`src/rtl/serial_addsub_ctrl.sv`:
```
// Bit-serial add/subtract sequencer: feeds operands LSB-first through one
// add/sub bit slice with a registered carry and collects the serial result.
module serial_addsub_ctrl #(
  parameter int unsigned WIDTH = 4
) (
  input  logic             clk,
  input  logic             rst_n,
  input  logic             start,
  input  logic [WIDTH-1:0] a,
  input  logic [WIDTH-1:0] b,
  input  logic             m,
  output logic             busy,
  output logic             done,
  output logic [WIDTH-1:0] s,
  output logic             cout,
  output logic             ovf
);

  localparam int unsigned CNT_W = $clog2(WIDTH);
  localparam logic [CNT_W-1:0] LAST_BIT = CNT_W'(WIDTH - 1);

  typedef enum logic [1:0] {
    ST_IDLE  = 2'd0,
    ST_SHIFT = 2'd1,
    ST_DONE  = 2'd2
  } state_t;

  state_t           state;
  logic [WIDTH-1:0] sh_a;
  logic [WIDTH-1:0] sh_b;
  logic [WIDTH-1:0] res;
  logic             mode;
  logic             c;
  logic [CNT_W-1:0] cnt;

  // Add/sub bit slice on the current LSBs of the operand shift registers
  logic bx_c;
  logic sum_c;
  logic c_nxt_c;

  assign bx_c    = sh_b[0] ^ mode;
  assign sum_c   = sh_a[0] ^ bx_c ^ c;
  assign c_nxt_c = (sh_a[0] & bx_c) | (sh_a[0] & c) | (bx_c & c);

  always_ff @(posedge clk or negedge rst_n) begin
    if (!rst_n) begin
      state <= ST_IDLE;
      sh_a  <= '0;
      sh_b  <= '0;
      res   <= '0;
      mode  <= 1'b0;
      c     <= 1'b0;
      cnt   <= '0;
      busy  <= 1'b0;
      done  <= 1'b0;
      s     <= '0;
      cout  <= 1'b0;
      ovf   <= 1'b0;
    end else begin
      case (state)
        ST_IDLE, ST_DONE: begin
          done <= 1'b0;
          if (start) begin
            sh_a  <= a;
            sh_b  <= b;
            mode  <= m;
            c     <= m;
            cnt   <= '0;
            busy  <= 1'b1;
            state <= ST_SHIFT;
          end else begin
            state <= ST_IDLE;
          end
        end
        ST_SHIFT: begin
          sh_a <= sh_a >> 1;
          sh_b <= sh_b >> 1;
          res  <= {sum_c, res[WIDTH-1:1]};
          c    <= c_nxt_c;
          cnt  <= cnt + CNT_W'(1);
          // Last bit: publish result; c is still the carry into the MSB here
          if (cnt == LAST_BIT) begin
            s     <= {sum_c, res[WIDTH-1:1]};
            cout  <= c_nxt_c;
            ovf   <= c ^ c_nxt_c;
            busy  <= 1'b0;
            done  <= 1'b1;
            state <= ST_DONE;
          end
        end
        default: state <= ST_IDLE;
      endcase
    end
  end

endmodule
```
`config.mk`:
```
export PLATFORM = asap7
export DESIGN_NAME = serial_addsub_ctrl
export DESIGN_NICKNAME = d
export VERILOG_FILES = /design/src/rtl/serial_addsub_ctrl.sv
export SDC_FILE = /design/constraint.sdc
export NUM_CORES = 1
export LEC_CHECK = 0
export BUFFER_PORTS_ARGS = -buffer_cell BUFx2_ASAP7_75t_R
export CAP_MARGIN = 10
export CORE_MARGIN = 2
export CORE_UTILIZATION = 34
export CORNER = BC
export DETAILED_ROUTE_END_ITERATION = 6
export PLACE_DENSITY = 0.65
export SYNTH_ARGS = -nofsm -noshare
export SYNTH_HDL_FRONTEND = slang
export SYNTH_SLANG_ARGS = --single-unit
```
`constraint.sdc`:
```
# times in ps, capacitances in fF
create_clock -name clk -period 340 [get_ports clk]
set_input_delay 34 -clock clk [delete_from_list [all_inputs] [get_ports clk]]
set_output_delay 34 -clock clk [all_outputs]
set_load 5 [all_outputs]
```
After elaboration in Yosys (flattened, before gate mapping):

Cells that the tools add are included.

* flip-flop bits (word level): 26
* bits of input ports: 12
* output and inout port bits: 8
* logic and storage cells: 51

* $add $sub $neg: 1
* eq/ne operators: 5
* muxes and demuxes: 16
* bitwise logic cells: 9
* reduce and logical (&&, ||, !) cells: 8

Operator list (count)
* case mux 4 bit (2 select lines): 2
* 2-to-1 mux 4 bit: 2
* case mux 2 bit (2 select lines): 2
* AND reduction 2 bit: 4
* case mux 1 bit (2 select lines): 3
* 2-to-1 mux 1 bit: 5
* == test 2 bit (second input constant): 2
* 2-to-1 mux 2 bit: 2
* != test 2 bit (second input constant): 2
* XOR 1 bit: 4
* bitwise AND 1 bit: 3
* AND reduction 3 bit: 1
* adder 2 x 1 -> 2 bit (second input constant): 1
* == test 2 x 1 -> 1 bit (second input constant): 1
* zero test 2 bit: 1
* bitwise OR 1 bit: 2
* nonzero test 2 bit: 1
* OR reduction 2 bit: 1

Longest topological paths before layout:

* word-level depth: 5
* gate-level depth with buffers: 6
* depth with buffers taken out: 5

Worst setup path after synthesis:

Ideal clock, no wire load.

* path kind: register -> register
* from: reg sh_b[0]
* to: reg s[3]
* library setup time: 15.0 ps
* data arrival time: 140.1 ps
* required time: 325.0 ps
* setup slack: 184.9 ps
* cell stages (with the launch flop): 5
* path buffers: 0
* period minus slack after synthesis: 155.1 ps
* cell sequence: DFFASRHQNx1 > XOR2x2 > FAx1 > AND4x1 > AOI21x1

* cells in the longest elaborated chain, start to end: 3

RTL lines
* start, declared: RTL line 30 `logic [WIDTH-1:0] sh_b;`
* start signal, assigned: RTL line 77 `sh_b <= sh_b >> 1;`
* XOR 1 bit: RTL line 41 `assign bx_c = sh_b[0] ^ mode;`
* XOR 1 bit (2 in a row): RTL line 42 `assign sum_c = sh_a[0] ^ bx_c ^ c;`
* end signal, assigned: RTL line 83 `s <= {sum_c, res[WIDTH-1:1]};`
* end, declared: RTL line 14 `output logic [WIDTH-1:0] s,`

Every way passes these cells.
A chain may end at the register's enable or synchronous reset.

Final worst setup path:

* from: reg state[0]
* to: reg cnt[1]

* cells in the longest elaborated chain, start to end: 4
* elaborated cells on any way between the ends: 8
* classes of those cells: 3 x eq/ne; 1 x mux; 4 x reduce/logical

RTL lines
* start, declared: RTL line 28 `state_t state;`
* start signal, assigned: RTL line 47 `state <= ST_IDLE;`
* start signal, assigned: RTL line 70 `state <= ST_SHIFT;`
* start signal, assigned: RTL line 72 `state <= ST_IDLE;`
* == test 2 bit or zero test 2 bit (tied branches): RTL line 60 `case (state)`
* OR reduction 2 bit: RTL line 60
* != test 2 bit (no line) or nonzero test 2 bit (tied branches)
* AND reduction 2 bit (no line)
* end signal, assigned: RTL line 80 `cnt <= cnt + CNT_W'(1);`
* end, declared: RTL line 34 `logic [CNT_W-1:0] cnt;`

Parallel ways exist; a longest one is shown, timed or not.

==> key figures <==
Outcome
  – Run status: complete, no violations

STA
  – Setup slack after layout: between 150 and 200 ps
  – Fin. Hold Viols: 0
  – Fin. max-slew vios: 0
  – Highest clock rate: approximately 5.4 GHz
  – Final setup viols: 0
  – Minimum clock period: around 190 ps
  – Actual slew at the worst max-slew pin: 102 ps
  – RSZ-0062 raised after global routing: false
  – Slew headroom: between 60% and 70%
  – Setup_tns: 0 ps
  – Fin crit share: a little over half
  – Setup Skew: between 3 and 4 ps

Synth
  – Cell area after synthesis: 17.5 µm²
  – Distinct cells, synth: 28
  – Compound-Gate Fraction of Synth Area: slightly below 20%
  – Post-synthesis adder-cell area fraction: around 1.2%
  – Simple-gate share of the synthesized area: about an eighth
  – Seq/Total Area, Yosys: about 54%
  – Yosys warning count: 1
  – Fraction of synthesized cell area in xor and xnor cells: under 10%
  – Largest family of logic cells by synthesized area: compound AO/OA/AOI/OAI gates
  – Syn Inst Count: between 100 and 150
  – Yosys reg bits: 25
  – Synthesized area per cell: about 0.16 µm²

Placement
  – Final Wtd Congestion: 0.510
  – Worst slack at placement: between 150 and 200 ps
  – Placement Cell Area: between 20 and 25 µm²
  – Port Buf Inserts: 19
  – HPWL after DPL: roughly 240 µm

Final layout
  – Util after Layout: 43.7%
  – Final Net Count: about 160
  – Antenna diodes: 0
  – Final instance area: between 20 and 25 µm²
  – Share of layout cells above drive strength 1: ~26%
  – Fillcell total: 260
  – Area Growth Syn to Fin: 19.1%
  – Most frequent cells in the layout: DFFASRHQNx1 (25), TIEHIx1 (25), BUFx2 (23)

Global route
  – Largest net degree at the start of global routing: 26
  – GRT Total Usage: under 10%
  – Gr ovfl total: 0
  – Vias in the first global route: 1050
  – First-pass GRT wire length: between 500 and 600 µm

Setup path
  – Slowest stage delay, CP: 86 ps
  – Critical-path maximum fanout: 17
  – CP max stage cell: DFFASRHQNx1
  – Crit path DAT: between 200 and 250 ps
  – Worst reg-to-reg setup slack: roughly 150 ps
  – Startpoint class of the critical path: register
  – Setup CP Type: register to register
  – Cells along the critical path: NAND2x2 > OA21x2 > AO221x2
  – Crit end category: register
  – Worst EP required: ~370 ps

Routing
  – # DRC: 0
  – M2 Wirelength: roughly 120 µm
  – WL M3: roughly 150 µm
  – M4 WL post-DR: ~31 µm
  – 1st-pass router iterations: 4
  – Via count: 1076
  – Vias per cell: approximately 5.4
  – WL/cell: ~1.5 µm
  – Wirelength, routed: 308 µm
  – DRT iter0 DRCs: 15
  – Routed Antenna Nets: 0

Power and ir drop
  – Clock power share: 9.0%
  – Net Sw Power: between 0.2 and 0.25 mW
  – Pwr Total: between 0.5 and 0.6 mW
  – Combinational cell fraction of total power: a little under half
  – Flop pwr share: 43.4%
  – Power per cell area: roughly 26000 mW/mm²
  – Leak: 8.46 nW
  – P_int: between 0.3 and 0.4 mW
  – Sw Share: around 41%
  – Peak supply drop: roughly 0.0039 V

Clock tree
  – Clk Latency, worst-skew pair: between 30 and 40 ps
  – Hold buffers post-CTS: 0
  – Post-CTS sizing: 0
  – Clock Tree Root: BUFx2
  – Worst-path clk slew: 29 ps
  – # H-tree levels: 1
  – Post-CTS Setup Inserts: 0
  – TritonCTS clock tree: built
  – CTS Buf Count: 3
  – Clock sink count: 25
  – Max Buffers Root-to-Sink: 2

Die
  – Starting Density: 36.7%
  – Core area: approximately 48 µm²
  – Io pins: 20
  – Die area: between 100 and 150 µm²
  – Chip Height: around 11 µm
  – # rows: 25
  – Die X: 11.2 µm

Worst hold path
  – HP Class: input port to asynchronous set/reset pin

Job
  – Max Cap Viol: 0
==> cells by family (layout without fill, tap and decap cells) <==
group,after synthesis,count (layout)
adder cells (fa/ha/maj),1,1
AO/OA/AOI/OAI,28,28
other,1,25
flip-flops,25,25
XOR/XNOR,2,2
buffers and inverters,31,47
AND/OR/NAND/NOR,21,21
==> final timing paths <==
check,cells after the start,end,startpoint
hold reg to reg,1,busy$_DFFE_PN0P_,busy$_DFFE_PN0P_
setup / recovery,3,cnt[1]$_DFFE_PN0P_,state[0]$_DFFE_PN0P_
setup reg to reg,3,cnt[1]$_DFFE_PN0P_,state[0]$_DFFE_PN0P_
max in group asynchronous,1,busy$_DFFE_PN0P_,rst_n
hold / removal,1,s[0]$_DFFE_PN0P_,rst_n
min in group clk,2,sh_b[3]$_DFFE_PN0P_,b[3]
==> per-layer routing <==
metal | part of all wire [%] | GRT usage [%]
M4 | 10 | 1.81
M5 | 1.6 | 0.894
M2 | 40 | 6.85
M3 | 48 | 5.81
M6 | 0 | 0
M7 | 0 | 0
==> power groups by stage <==
stage / Combinational [mW] / Sequential [mW] / Clock [mW]
floorplan: 0.257 / 0.217 / 0
global route: 0.269 / 0.237 / 0.0534
global placement: 0.254 / 0.237 / 0
detailed placement: 0.257 / 0.238 / 0
CTS: 0.258 / 0.234 / 0.0498
finish: 0.255 / 0.233 / 0.0485
==> metrics by stage <==
| stage | hold WS [ps] | std cells |
|---|---|---|
| after detailed placement | 39.7 | 195 |
| after global placement | 39.2 | 195 |
| after floorplan | 17.1 | 133 |
| final | 5.52 | 199 |
| after global routing | 3.32 | 199 |
| after CTS | 5.22 | 199 |
==> worst max-delay path, delay by kind of cell, from the launching register on <==
family	cells	cell delay, ps
flops	1	86
compound gates	2	57
simple gates	1	28
==> cell usage after synthesis (all sizes together) <==
cell type / n / share of area [%]
OA21: 4 / 2.3
TIEHI: 1 / 0.25
AO221: 8 / 6.7
FA: 1 / 1.2
DFFASRHQN: 25 / 54
AO22: 1 / 0.75
NOR2: 1 / 0.50
BUF: 7 / 4.8
AO32: 2 / 1.3
AO21: 3 / 1.6
OR2: 1 / 0.50
INV: 24 / 6.7
XNOR2: 1 / 0.92
AND3: 8 / 4.0
XOR2: 1 / 0.92
AND2: 2 / 1.3
AND4: 7 / 4.1
OR3: 1 / 0.50
NAND2: 1 / 0.83
AOI21: 9 / 6.0
OAI21: 1 / 0.67
==> sequential cells by signal (all words and copies together) (netlist names) <==
name and cells:
busy 1, c 1, cnt 2, cout 1, done 1, mode 1, ovf 1, res 3
s 4, sh_a 4, sh_b 4, state 2
==> area by class of cell <==
class                   count  area [µm²]  area share (%)
repair buffers             19        1.39            6.64
clock buffers               4       0.292            1.40
tie cells                  25        1.09            5.24
multi-input cells          52        5.98            28.7
inverters                  24        1.17            5.59
flip-flops and latches     25        9.48            45.5
well taps                  50        1.46            6.99
Note: power is estimated with default switching activity, not from simulation.
